**src/rtl/muldiv_unit.sv**
```systemverilog
// Multi-cycle unsigned multiply/divide unit for the EX stage.
// MUL uses shift-add and DIV uses restoring division. Both retire one bit per clock.
// Results, the remainder and the flag are registered, and change only when the
// DONE state retires.
//
// state  | meaning
// -------+-----------------------------------------------------------
// S_IDLE | waiting for start with a valid func
// S_MUL  | shift-add iterations, one multiplier bit per clock
// S_DIV  | restoring iterations, one quotient bit per clock
// S_DONE | publish result/remainder/flag, pulse done, return to idle
module muldiv_unit #(
  parameter int WIDTH = 32
) (
  input  logic             clock,
  input  logic             reset,
  input  logic             start,
  input  logic [5:0]       func,
  input  logic [WIDTH-1:0] data_a,
  input  logic [WIDTH-1:0] data_b,
  output logic             busy,
  output logic             done,
  output logic [WIDTH-1:0] result,
  output logic [WIDTH-1:0] remainder,
  output logic [2:0]       flag
);

  localparam logic [5:0] FUNC_MUL = 6'b000010;
  localparam logic [5:0] FUNC_DIV = 6'b000001;
  localparam int         CW       = $clog2(WIDTH);
  localparam logic [CW-1:0] CNT_LOAD = CW'(WIDTH - 1);

  localparam logic [2:0] FLAG_OK   = 3'b000;
  localparam logic [2:0] FLAG_DIV0 = 3'b010;
  localparam logic [2:0] FLAG_OVF  = 3'b011;

  typedef enum logic [1:0] {S_IDLE, S_MUL, S_DIV, S_DONE} state_t;

  state_t           state;
  logic [WIDTH-1:0] operand_b;  // multiplicand or divisor
  logic [WIDTH-1:0] acc_hi;     // product upper half or partial remainder
  logic [WIDTH-1:0] acc_lo;     // multiplier/product low half or dividend/quotient
  logic [CW-1:0]    bit_cnt;    // down-counter, terminal count at zero
  logic             is_mul;
  logic [2:0]       flag_pend;  // flag decided at acceptance (divide-by-zero)

  logic [WIDTH:0]   mul_sum;
  logic [WIDTH:0]   div_diff;
  logic [WIDTH-1:0] div_shift;

  // One iteration of shift-add and of restoring division, from the current accumulator.
  always_comb begin
    mul_sum   = {1'b0, acc_hi} + (acc_lo[0] ? {1'b0, operand_b} : {(WIDTH+1){1'b0}});
    div_shift = {acc_hi[WIDTH-2:0], acc_lo[WIDTH-1]};
    // The borrow out of this subtraction means the trial remainder is below the divisor.
    div_diff  = {acc_hi, acc_lo[WIDTH-1]} - {1'b0, operand_b};
  end

  // Sequencer, datapath registers and registered outputs.
  always_ff @(posedge clock or posedge reset) begin
    if (reset) begin
      state     <= S_IDLE;
      operand_b <= '0;
      acc_hi    <= '0;
      acc_lo    <= '0;
      bit_cnt   <= '0;
      is_mul    <= 1'b0;
      flag_pend <= FLAG_OK;
      busy      <= 1'b0;
      done      <= 1'b0;
      result    <= '0;
      remainder <= '0;
      flag      <= FLAG_OK;
    end else begin
      done <= 1'b0;
      case (state)
        S_IDLE: begin
          if (start && (func == FUNC_MUL || func == FUNC_DIV)) begin
            busy      <= 1'b1;
            operand_b <= data_b;
            acc_hi    <= '0;
            acc_lo    <= data_a;
            bit_cnt   <= CNT_LOAD;
            is_mul    <= (func == FUNC_MUL);
            flag_pend <= FLAG_OK;
            if (func == FUNC_MUL) begin
              state <= S_MUL;
            end else if (data_b == '0) begin
              // Skip the iterations. The quotient is 0 and the dividend is the remainder.
              acc_hi    <= data_a;
              acc_lo    <= '0;
              flag_pend <= FLAG_DIV0;
              state     <= S_DONE;
            end else begin
              state <= S_DIV;
            end
          end
        end
        S_MUL: begin
          acc_hi <= mul_sum[WIDTH:1];
          acc_lo <= {mul_sum[0], acc_lo[WIDTH-1:1]};
          if (bit_cnt == '0) begin
            busy  <= 1'b0;
            state <= S_DONE;
          end else begin
            bit_cnt <= bit_cnt - 1'b1;
          end
        end
        S_DIV: begin
          if (!div_diff[WIDTH]) begin
            acc_hi <= div_diff[WIDTH-1:0];
            acc_lo <= {acc_lo[WIDTH-2:0], 1'b1};
          end else begin
            acc_hi <= div_shift;
            acc_lo <= {acc_lo[WIDTH-2:0], 1'b0};
          end
          if (bit_cnt == '0) begin
            busy  <= 1'b0;
            state <= S_DONE;
          end else begin
            bit_cnt <= bit_cnt - 1'b1;
          end
        end
        S_DONE: begin
          busy      <= 1'b0;
          done      <= 1'b1;
          result    <= acc_lo;
          remainder <= acc_hi;
          if (is_mul) flag <= (acc_hi != '0) ? FLAG_OVF : FLAG_OK;
          else        flag <= flag_pend;
          state     <= S_IDLE;
        end
        default: state <= S_IDLE;
      endcase
    end
  end

endmodule

```
**config.mk**
```make
export PLATFORM = ihp-sg13g2
export DESIGN_NAME = muldiv_unit
export DESIGN_NICKNAME = d
export VERILOG_FILES = /design/src/rtl/muldiv_unit.sv
export SDC_FILE = /design/constraint.sdc
export NUM_CORES = 1
export LEC_CHECK = 0
export BUFFER_PORTS_ARGS = -buffer_cell sg13g2_buf_2
export CAP_MARGIN = 40
export CORE_ASPECT_RATIO = 1.75
export CORE_MARGIN = 22
export CORE_UTILIZATION = 45
export DETAILED_ROUTE_END_ITERATION = 8
export PLACE_DENSITY = 0.62
export RECOVER_POWER = 100
export REMOVE_ABC_BUFFERS = 1
export SLEW_MARGIN = 20
export SYNTH_ARGS = -nofsm -noshare
export SYNTH_HDL_FRONTEND = slang
export SYNTH_SLANG_ARGS = --single-unit
```
**constraint.sdc**
```tcl
create_clock -name clock -period 3.6 [get_ports clock]
set_clock_uncertainty 0.1 [all_clocks]
set_input_delay 0.36 -clock clock [delete_from_list [all_inputs] [get_ports clock]]
set_output_delay 0.36 -clock clock [all_outputs]
set_load 0.02 [all_outputs]
```
; Word level (Yosys, flattened, before mapping)
; Index checks and enable logic that the tools add are counted.
[classes]
n_reduce_logical = 13
n_mux = 27
eq_ne = 8
add_sub_neg = 3
[ops]
columns = op, count
row1 = 2-to-1 mux 32 bit, 8
row2 = case mux 32 bit (3 select lines), 2
row3 = adder 32 x 32 -> 33 bit, 1
row4 = subtractor 33 x 32 -> 33 bit, 1
row5 = zero test 32 bit, 1
row6 = nonzero test 32 bit, 1
row7 = 2-to-1 mux 2 bit, 6
row8 = 2-to-1 mux 5 bit, 2
row9 = case mux 5 bit (2 select lines), 1
row10 = "equality test 6 x 1 -> 1 bit, second input constant", 1
row11 = "equality test 6 x 2 -> 1 bit, second input constant", 1
row12 = case mux 2 bit (3 select lines), 1
row13 = AND reduction 2 bit, 3
row14 = zero test 5 bit, 1
row15 = 2-to-1 mux 1 bit, 5
row16 = "subtractor 5 x 1 -> 5 bit, second input constant", 1
row17 = "equality test 2 bit, second input constant", 2
row18 = "!= test 2 bit, second input constant", 2
row19 = 2-to-1 mux 3 bit, 1
row20 = case mux 1 bit (3 select lines), 1
row21 = AND reduction 3 bit, 1
row22 = nonzero test 3 bit, 1
row23 = "equality test 2 x 1 -> 1 bit, second input constant", 1
row24 = zero test 2 bit, 1
row25 = 5 further kinds, 5
[word_totals]
out_inout_bits = 69
elab_cells = 63
register_bits = 176

; Logic depth before layout (Yosys ltp)
; Gate-level depths: netlist (run 1).
[depth]
depth_word = 5
depth_mapped = 18
depth_no_buf = 13

; Least setup slack after synthesis (run 1)
; Ideal clock, no wire load.
[synth_path]
path_kind = register to register
start = reg acc_hi[15]
end = reg acc_hi[28]
setup_time_ps = 122
path_buffers = 5
synth_period_minus_slack_ps = 2420
arrival_time_ps = 2198
stages_incl_launch_ff = 19
path_slack_ps = 1180
cell_sequence = dfrbpq_1 buf_16 nor2b_2 a21oi_2 o21ai_1 buf_2 a22oi_1 buf_4 a22oi_1 buf_8 nand4_1 a221oi_1 nor3_2 a221oi_1 xor2_1 buf_4 nand3_1 mux2_1 o21ai_1
[synth_via]
elab_chain_len = 3
[synth_rtl]
columns = element, line_no
row1 = "start, declared", 41  ; logic [WIDTH-1:0] acc_hi;
row2 = "start signal, assigned", 90  ; acc_hi <= data_a;
row3 = "start signal, assigned", 100  ; acc_hi <= mul_sum[WIDTH:1];
row4 = "start signal, assigned", 111  ; acc_hi <= div_diff[WIDTH-1:0];
row5 = subtractor 33 x 32 -> 33 bit, 56  ; div_diff = {acc_hi, acc_lo[WIDTH-1]} - {1'b0, operand_b};
row6 = 2-to-1 mux 32 bit, 110  ; if (!div_diff[WIDTH]) begin
row7 = case mux 32 bit (3 select lines) (*), 76  ; case (state)
; Mark *: on every way between the ends. The rest lies on a longest branch, timed or not.
; A chain may end at the register's enable or synchronous reset.

; Worst setup path in the final report (run 1)
[layout_path]
start = reg acc_hi[15]
end = reg acc_hi[6]
[layout_via]
elab_chain_len = 3
[layout_rtl]
columns = element, line_no
row1 = subtractor 33 x 32 -> 33 bit, 56
row2 = 2-to-1 mux 32 bit, 110
row3 = case mux 32 bit (3 select lines), 76
; No other way between the ends.

==> flow_metrics.env, run 1 <==
export IMPL_r2r_start="acc_hi[15]"
export IMPL_p_total_mw=11.2
export IMPL_cts_root_buf="buf_16"
export IMPL_critPathLaunch="acc_hi[15]"
export IMPL_ys_warn_count=1
export IMPL_drt_metal2_wl_um=32400
export IMPL_path_delay_family="compound AO/OA/AOI/OAI gates"
export IMPL_clk_latency_ps=320
export IMPL_finalHoldViolCount=0
export IMPL_critPathSlowestCell="nand4_1"
export IMPL_cts_tree="built"
export IMPL_dieArea_um2=74900
export IMPL_grt_max_degree=17
export IMPL_clock_sinks=173
export IMPL_peakVddDrop_mv=8.38
export IMPL_synth_most_common_cell="o21ai_1"
export IMPL_drv_fanout=1
export IMPL_postLayoutCoreUtil=0.512
export IMPL_vias_per_cell=7.02
export IMPL_port_buffers=140
export IMPL_syn_inst=1658
export IMPL_area_growth_pct=12.3
export IMPL_crit_path_max_incr_delay_ps=320
export IMPL_regToRegSetupSlack_ps=340
export IMPL_netlist_top_cells_area="dfrbpq_1, o21ai_1, mux2_1"
export IMPL_cts_made_buffers=49
export IMPL_die_y_um=346
export IMPL_overflow=0
export IMPL_fillers=3063
export IMPL_grt_usage=0.108
export IMPL_clock_fmax_mhz=306
export IMPL_rsz0062_at_grt="no"
export IMPL_path_max_fanout=8
export IMPL_cp_num_buf_inv=1
export IMPL_diodes=0
export IMPL_worstMarginPinSlew_ps=615
export IMPL_netlist_area_leader_share=0.362
export IMPL_yosysUniqueCellTypes=38
export IMPL_fin_crit_sh=0.906
export IMPL_io_pins=142
export IMPL_nets=1904
export IMPL_ys_flop_type="dfrbpq_1"
export IMPL_taps=0
export IMPL_path_class="flip-flop to flip-flop"
export IMPL_hold_path_class="primary input to flip-flop"
export IMPL_netlist_top_cells_count="o21ai_1, dfrbpq_1, nand2_1"
export IMPL_slew_headroom=0.755
export IMPL_yosysTopAreaCell="dfrbpq_1"
export IMPL_leakage_nw=1710
export IMPL_antenna_found_initial=0
export IMPL_wl_per_cell_um=33.5
export IMPL_required_ps=3640
export IMPL_outcome="complete, but fails checks"
export IMPL_fp_dieW_um=217
export IMPL_cts_max_level=5
export IMPL_grt_pass1_vias=12200
export IMPL_grt_pass1_wl_um=91400
export IMPL_setup_tns_ps=0
export IMPL_core_area_um2=51500
export IMPL_path_clk_slew_ps=20
export IMPL_drcViolationCount=0
export IMPL_crit_path_cell_trace="nor2b_2 -> a21oi_2 -> o21ai_1 -> a22oi_1 -> a22oi_1 -> nand4_1 -> a221oi_1 -> nor3_2 -> a221oi_1 -> xor2_1 -> buf_1 -> nand2_1 -> xor2_1 -> o21ai_1"
export IMPL_finalSetupViolCount=0
export IMPL_hpwl_um=50000
export IMPL_instances_no_fill=1842
export IMPL_cts_buffer_depth=3
export IMPL_dp_cells=1774
export IMPL_drtAntennaViolNets=0
export IMPL_hp_start="data_b[31]"
export IMPL_num_vias=12900
export IMPL_cap_viol_max_count=0
export IMPL_rows=79
export IMPL_critPathArrivalTime_ps=3310
export IMPL_wl_metal3_um=23200
export IMPL_start_util=0.455
export IMPL_violations="max-fanout violations"
export IMPL_end_kind="flip-flop"
export IMPL_power_density_nw_per_um2=425
export IMPL_drt_pass1_iter_count=5
export IMPL_syn_area_um2=23400
export IMPL_finalMaxSlewViolations=0
export IMPL_worstSetupStartpointType="flip-flop"
export IMPL_post_route_min_period_ps=3260
export IMPL_finalWeightedCongestion=0.531
export IMPL_yosysSeqAreaShare=0.362
export IMPL_layout_drive_gt1_share=0.0760
export IMPL_routed_wl_um=61700
export IMPL_syn_area_per_cell_um2=14.1
export IMPL_drt_iter0_markers=1078
export IMPL_wl_metal4_um=6070
export IMPL_ys_ff_latch=173
power breakdown:
part | total [mW] | internal, mW | switching (mW)
registers | 4.12 | 3.63 | 0.489
logic | 4.31 | 1.63 | 2.68
clock network | 2.75 | 1.98 | 0.765
total | 11.2 | 7.24 | 3.93
kinds of logic (layout without fill, tap and decap cells):
family	after synthesis	after routing	share of synthesized area
and+or+nand+nor	558	558	0.206
muxes	87	87	0.0674
AOI/OAI and AO/OA	470	470	0.204
DFF	173	173	0.362
xor gates and xnor gates	102	102	0.0632
other	1	1	0.000310
buffers and inverters	267	451	0.0968
flip-flops by register name, summed over array words and instances (netlist names):
signal	count
acc_hi	32
acc_lo	32
operand_b	32
remainder	32
result	32
bit_cnt	5
flag	2
state	2
busy	1
done	1
flag_pend	1
is_mul	1
metal layers:
layer / up-vias / track usage / share of wire
Metal1: 6227 / - / -
Metal2: 6058 / 0.297 / 0.53
Metal3: 638 / 0.140 / 0.38
Metal4: 10 / 0.0146 / 0.098
Metal5: - / 0 / 0.00084
layout make-up:
| type | instances | area [µm²] | share of cell area |
|---|---|---|---|
| Multi-Input combinational cell | 1217 | 12700 | 0.481 |
| Clock buffer | 49 | 2220 | 0.0844 |
| Timing Repair Buffer | 327 | 2540 | 0.0966 |
| Tie cell | 1 | 7.26 | 0.000276 |
| Inverter | 62 | 345 | 0.0131 |
| Clock inverter | 13 | 70.8 | 0.00269 |
| Sequential cell | 173 | 8480 | 0.322 |
layout by cell type (no fill, tap or decap), types with 2 or more instances in the layout:
cell and instances:
buf_2 74, and4_1 2, nor3_1 39, nor2_1 113, dfrbpq_1 173, inv_2 4, nand3b_1 11, a21oi_2 2
nor2b_1 46, dlygate4sd3_1 3, xor2_1 18, xnor2_1 84, a221oi_1 47, a21oi_1 124, nor4_1 28, buf_16 49
and3_1 11, nor2_2 3, buf_1 249, nand2_1 164, nand3_1 28, nor2b_2 4, mux2_1 87, a22oi_1 81
or2_1 32, or4_1 5, nand4_1 15, inv_1 71, nand2b_1 28, and2_1 22, a21o_1 31, o21ai_1 185
or3_1 4
worst reg2reg max path: stages, from the launching register on:
cell	delay (ps)
dfrbpq_1	280
nor2b_2	190
a21oi_2	90
o21ai_1	190
a22oi_1	170
a22oi_1	230
nand4_1	320
a221oi_1	300
nor3_2	120
a221oi_1	240
xor2_1	290
buf_1	280
nand2_1	120
xor2_1	120
o21ai_1	90
path summary, 6_finish.rpt:
path | to | cells past startpoint
worst max-delay path | acc_hi[6] | 14
worst min-delay path | operand_b[31] | 2
worst max register to register | acc_hi[6] | 14
worst min register to register | remainder[26] | 2
max in group asynchronous | operand_b[18] | 6
min in group asynchronous | acc_lo[15] | 2
stage by stage:
stage / worst slack, ps / hold slack, ps / cell area [µm²]
4_1_cts: 255 / 115 / 26400
2_1_floorplan: -1410 / 163 / 21500
5_1_grt: 1.85 / 4.29 / 26300
3_3_place_gp: 348 / 173 / 24100
6_report: 337 / 153 / 26300
3_5_place_dp: 262 / 176 / 24100
what timing repair did:
| item | 4_1_cts | 5_1_grt |
|---|---|---|
| setup endpoints to repair | 0 | 5 |
| setup buffers | 0 | 3 |
| endpoints found under the hold margin | 0 | 3 |
| hold buffers | 0 | 3 |
| resized for setup | 0 | 0 |
No activity file was read; power rests on OpenSTA's default activity.
==> run 2, diff against run 1 <==
--- a/config.mk
+++ b/config.mk
@@ -11,6 +11,7 @@
 export CORE_MARGIN = 22
 export CORE_UTILIZATION = 45
 export DETAILED_ROUTE_END_ITERATION = 8
+export GPL_TIMING_DRIVEN = 0
 export PLACE_DENSITY = 0.62
 export RECOVER_POWER = 100
 export REMOVE_ABC_BUFFERS = 1
==> flow_metrics.env, run 2 (synthesized netlist as in run 1, its figures left out) <==
export IMPL_outcome="complete, but fails checks"
export IMPL_violations="max-fanout violations"
export IMPL_wl_metal3_um=24600
export IMPL_rsz0062_at_grt="no"
export IMPL_required_ps=3680
export IMPL_path_max_fanout=8
export IMPL_peakVddDrop_mv=5.28
export IMPL_clock_fmax_mhz=292
export IMPL_worstMarginPinSlew_ps=428
export IMPL_setup_ws_ps=180
export IMPL_drv_fanout=1
export IMPL_path_class="flip-flop to flip-flop"
export IMPL_antenna_found_initial=0
export IMPL_post_route_min_period_ps=3420
export IMPL_grt_pass1_wl_um=94100
export IMPL_clk_latency_ps=300
export IMPL_core_area_um2=51500
export IMPL_hpwl_um=51400
export IMPL_drtAntennaViolNets=0
export IMPL_instances_no_fill=1872
export IMPL_layout_drive_gt1_share=0.0753
export IMPL_pwr_share_seq=0.361
export IMPL_regToRegSetupSlack_ps=180
export IMPL_leakage_nw=1700
export IMPL_cpMostUsedCell="a221oi_1"
export IMPL_slew_headroom=0.829
export IMPL_port_buffers=140
export IMPL_dp_slack_ps=34.0
export IMPL_dieArea_um2=74900
export IMPL_grt_usage=0.112
export IMPL_cts_root_buf="buf_16"
export IMPL_cts_hold_buf=0
export IMPL_fillers=3071
export IMPL_diodes=0
export IMPL_num_vias=13200
export IMPL_final_common_cell="buf_1"
export IMPL_end_kind="flip-flop"
export IMPL_path_delay_family="compound AO/OA/AOI/OAI gates"
export IMPL_drcViolationCount=0
export IMPL_switchingPower_mw=3.94
export IMPL_die_y_um=346
export IMPL_critPathSlowestCell="a221oi_1"
export IMPL_taps=0
export IMPL_clock_sinks=173
export IMPL_worstSetupStartpointType="flip-flop"
export IMPL_drt_metal2_wl_um=33100
export IMPL_nets=1934
export IMPL_cts_buffer_depth=3
export IMPL_power_density_nw_per_um2=423
export IMPL_wl_per_cell_um=34.3
export IMPL_cts_max_level=5
export IMPL_layout_common_cells="buf_1, o21ai_1, dfrbpq_1, nand2_1, a21oi_1"
export IMPL_cts_tree="built"
export IMPL_dp_cells=1805
export IMPL_path_clk_slew_ps=20
export IMPL_p_sw_frac=0.351
export IMPL_drt_pass1_iter_count=5
export IMPL_grt_max_degree=17
export IMPL_rows=79
export IMPL_start_util=0.455
export IMPL_cp_num_buf_inv=6
export IMPL_area_growth_pct=13.2
export IMPL_io_pins=142
export IMPL_p_int_mw=7.28
export IMPL_wl_metal4_um=6450
export IMPL_finalHoldViolCount=0
export IMPL_hold_path_class="primary input to flip-flop"
export IMPL_critPathArrivalTime_ps=3500
export IMPL_p_comb_frac=0.393
export IMPL_crit_path_cell_trace="buf_1 -> buf_1 -> inv_2 -> buf_1 -> nor3_1 -> nand2_1 -> a221oi_1 -> a221oi_1 -> o21ai_1 -> buf_1 -> a22oi_1 -> a221oi_1 -> buf_2 -> a221oi_1 -> nor4_1 -> xnor2_1 -> a221oi_1 -> o21ai_1"
export IMPL_vias_per_cell=7.04
export IMPL_finalMaxSlewViolations=0
export IMPL_overflow=0
export IMPL_fp_dieW_um=217
export IMPL_clock_power_share=0.247
export IMPL_grt_pass1_vias=12300
export IMPL_fin_crit_sh=0.950
export IMPL_routed_wl_um=64300
export IMPL_cap_viol_max_count=0
export IMPL_finalSetupViolCount=0
export IMPL_finalWeightedCongestion=0.528
export IMPL_crit_path_max_incr_delay_ps=260
export IMPL_cts_made_buffers=49
export IMPL_drt_iter0_markers=1026
## run 2: cell count changes in the layout (fill, tap and decap cells not counted)
cell | previous run | this run
a21oi_1 | 124 | 123
a21oi_2 | 2 | 3
buf_1 | 249 | 283
buf_2 | 74 | 73
dlygate4sd3_1 | 3 | 0
nor4_1 | 28 | 27
nor4_2 | 1 | 2
## run 2: timing repair
item | CTS | global route
setup endpoints to repair | 0 | 27
setup buffers | 0 | 5
gates resized for setup | 0 | 3
## run 2: metrics by stage
| step | total power [mW] | TNS, ps | hold slack [ps] | utilization | area [µm²] |
|---|---|---|---|---|---|
| after floorplan | 6.94 | -55100 | 163 | - | 21500 |
| after global placement | 8.23 | -536550 | 171 | 0.443 | 22800 |
| after detailed placement | 8.48 | 0 | 176 | 0.473 | 24300 |
| after CTS | 11.3 | 0 | 124 | 0.517 | 26600 |
| after global routing | 11.8 | 0 | 94.0 | 0.516 | 26500 |
| final | 11.2 | 0 | 166 | 0.516 | 26500 |
## run 2: routing by layer
layer | vias to the layer above | part of all wire | global-route usage
Metal1 | 6298 | - | -
Metal2 | 6135 | 0.52 | 0.304
Metal3 | 737 | 0.38 | 0.149
Metal4 | 14 | 0.10 | 0.0152
Metal5 | - | 0.0017 | 0
## run 2: path summary, 6_finish.rpt
check                              start             to  cells after the start
max                            acc_lo[0]     acc_hi[29]                     18
min                           data_b[11]  operand_b[11]                      2
max reg2reg                    acc_lo[0]     acc_hi[29]                     18
max in group asynchronous          reset  operand_b[30]                      7
min reg2reg                remainder[23]  remainder[23]                      2
min in group asynchronous          reset  remainder[31]                      4
## run 2: cell type report
class | instances | area, µm² | share of cell area
multi-input cells | 1217 | 12700 | 0.478
flip-flops and latches | 173 | 8480 | 0.319
repair buffers | 357 | 2730 | 0.103
clock buffers | 49 | 2220 | 0.0838
inverters | 62 | 345 | 0.0130
clock inverters | 13 | 70.8 | 0.00267
tie cells | 1 | 7.26 | 0.000274
## run 2: power groups by stage
stage | Sequential, mW | Clock, mW | Combinational (mW)
6_report | 4.05 | 2.77 | 4.40
5_1_grt | 4.12 | 2.87 | 4.82
4_1_cts | 4.06 | 2.78 | 4.43
3_5_place_dp | 4.07 | 0 | 4.41
3_3_place_gp | 4.46 | 0 | 3.77
2_1_floorplan | 4.37 | 0 | 2.57
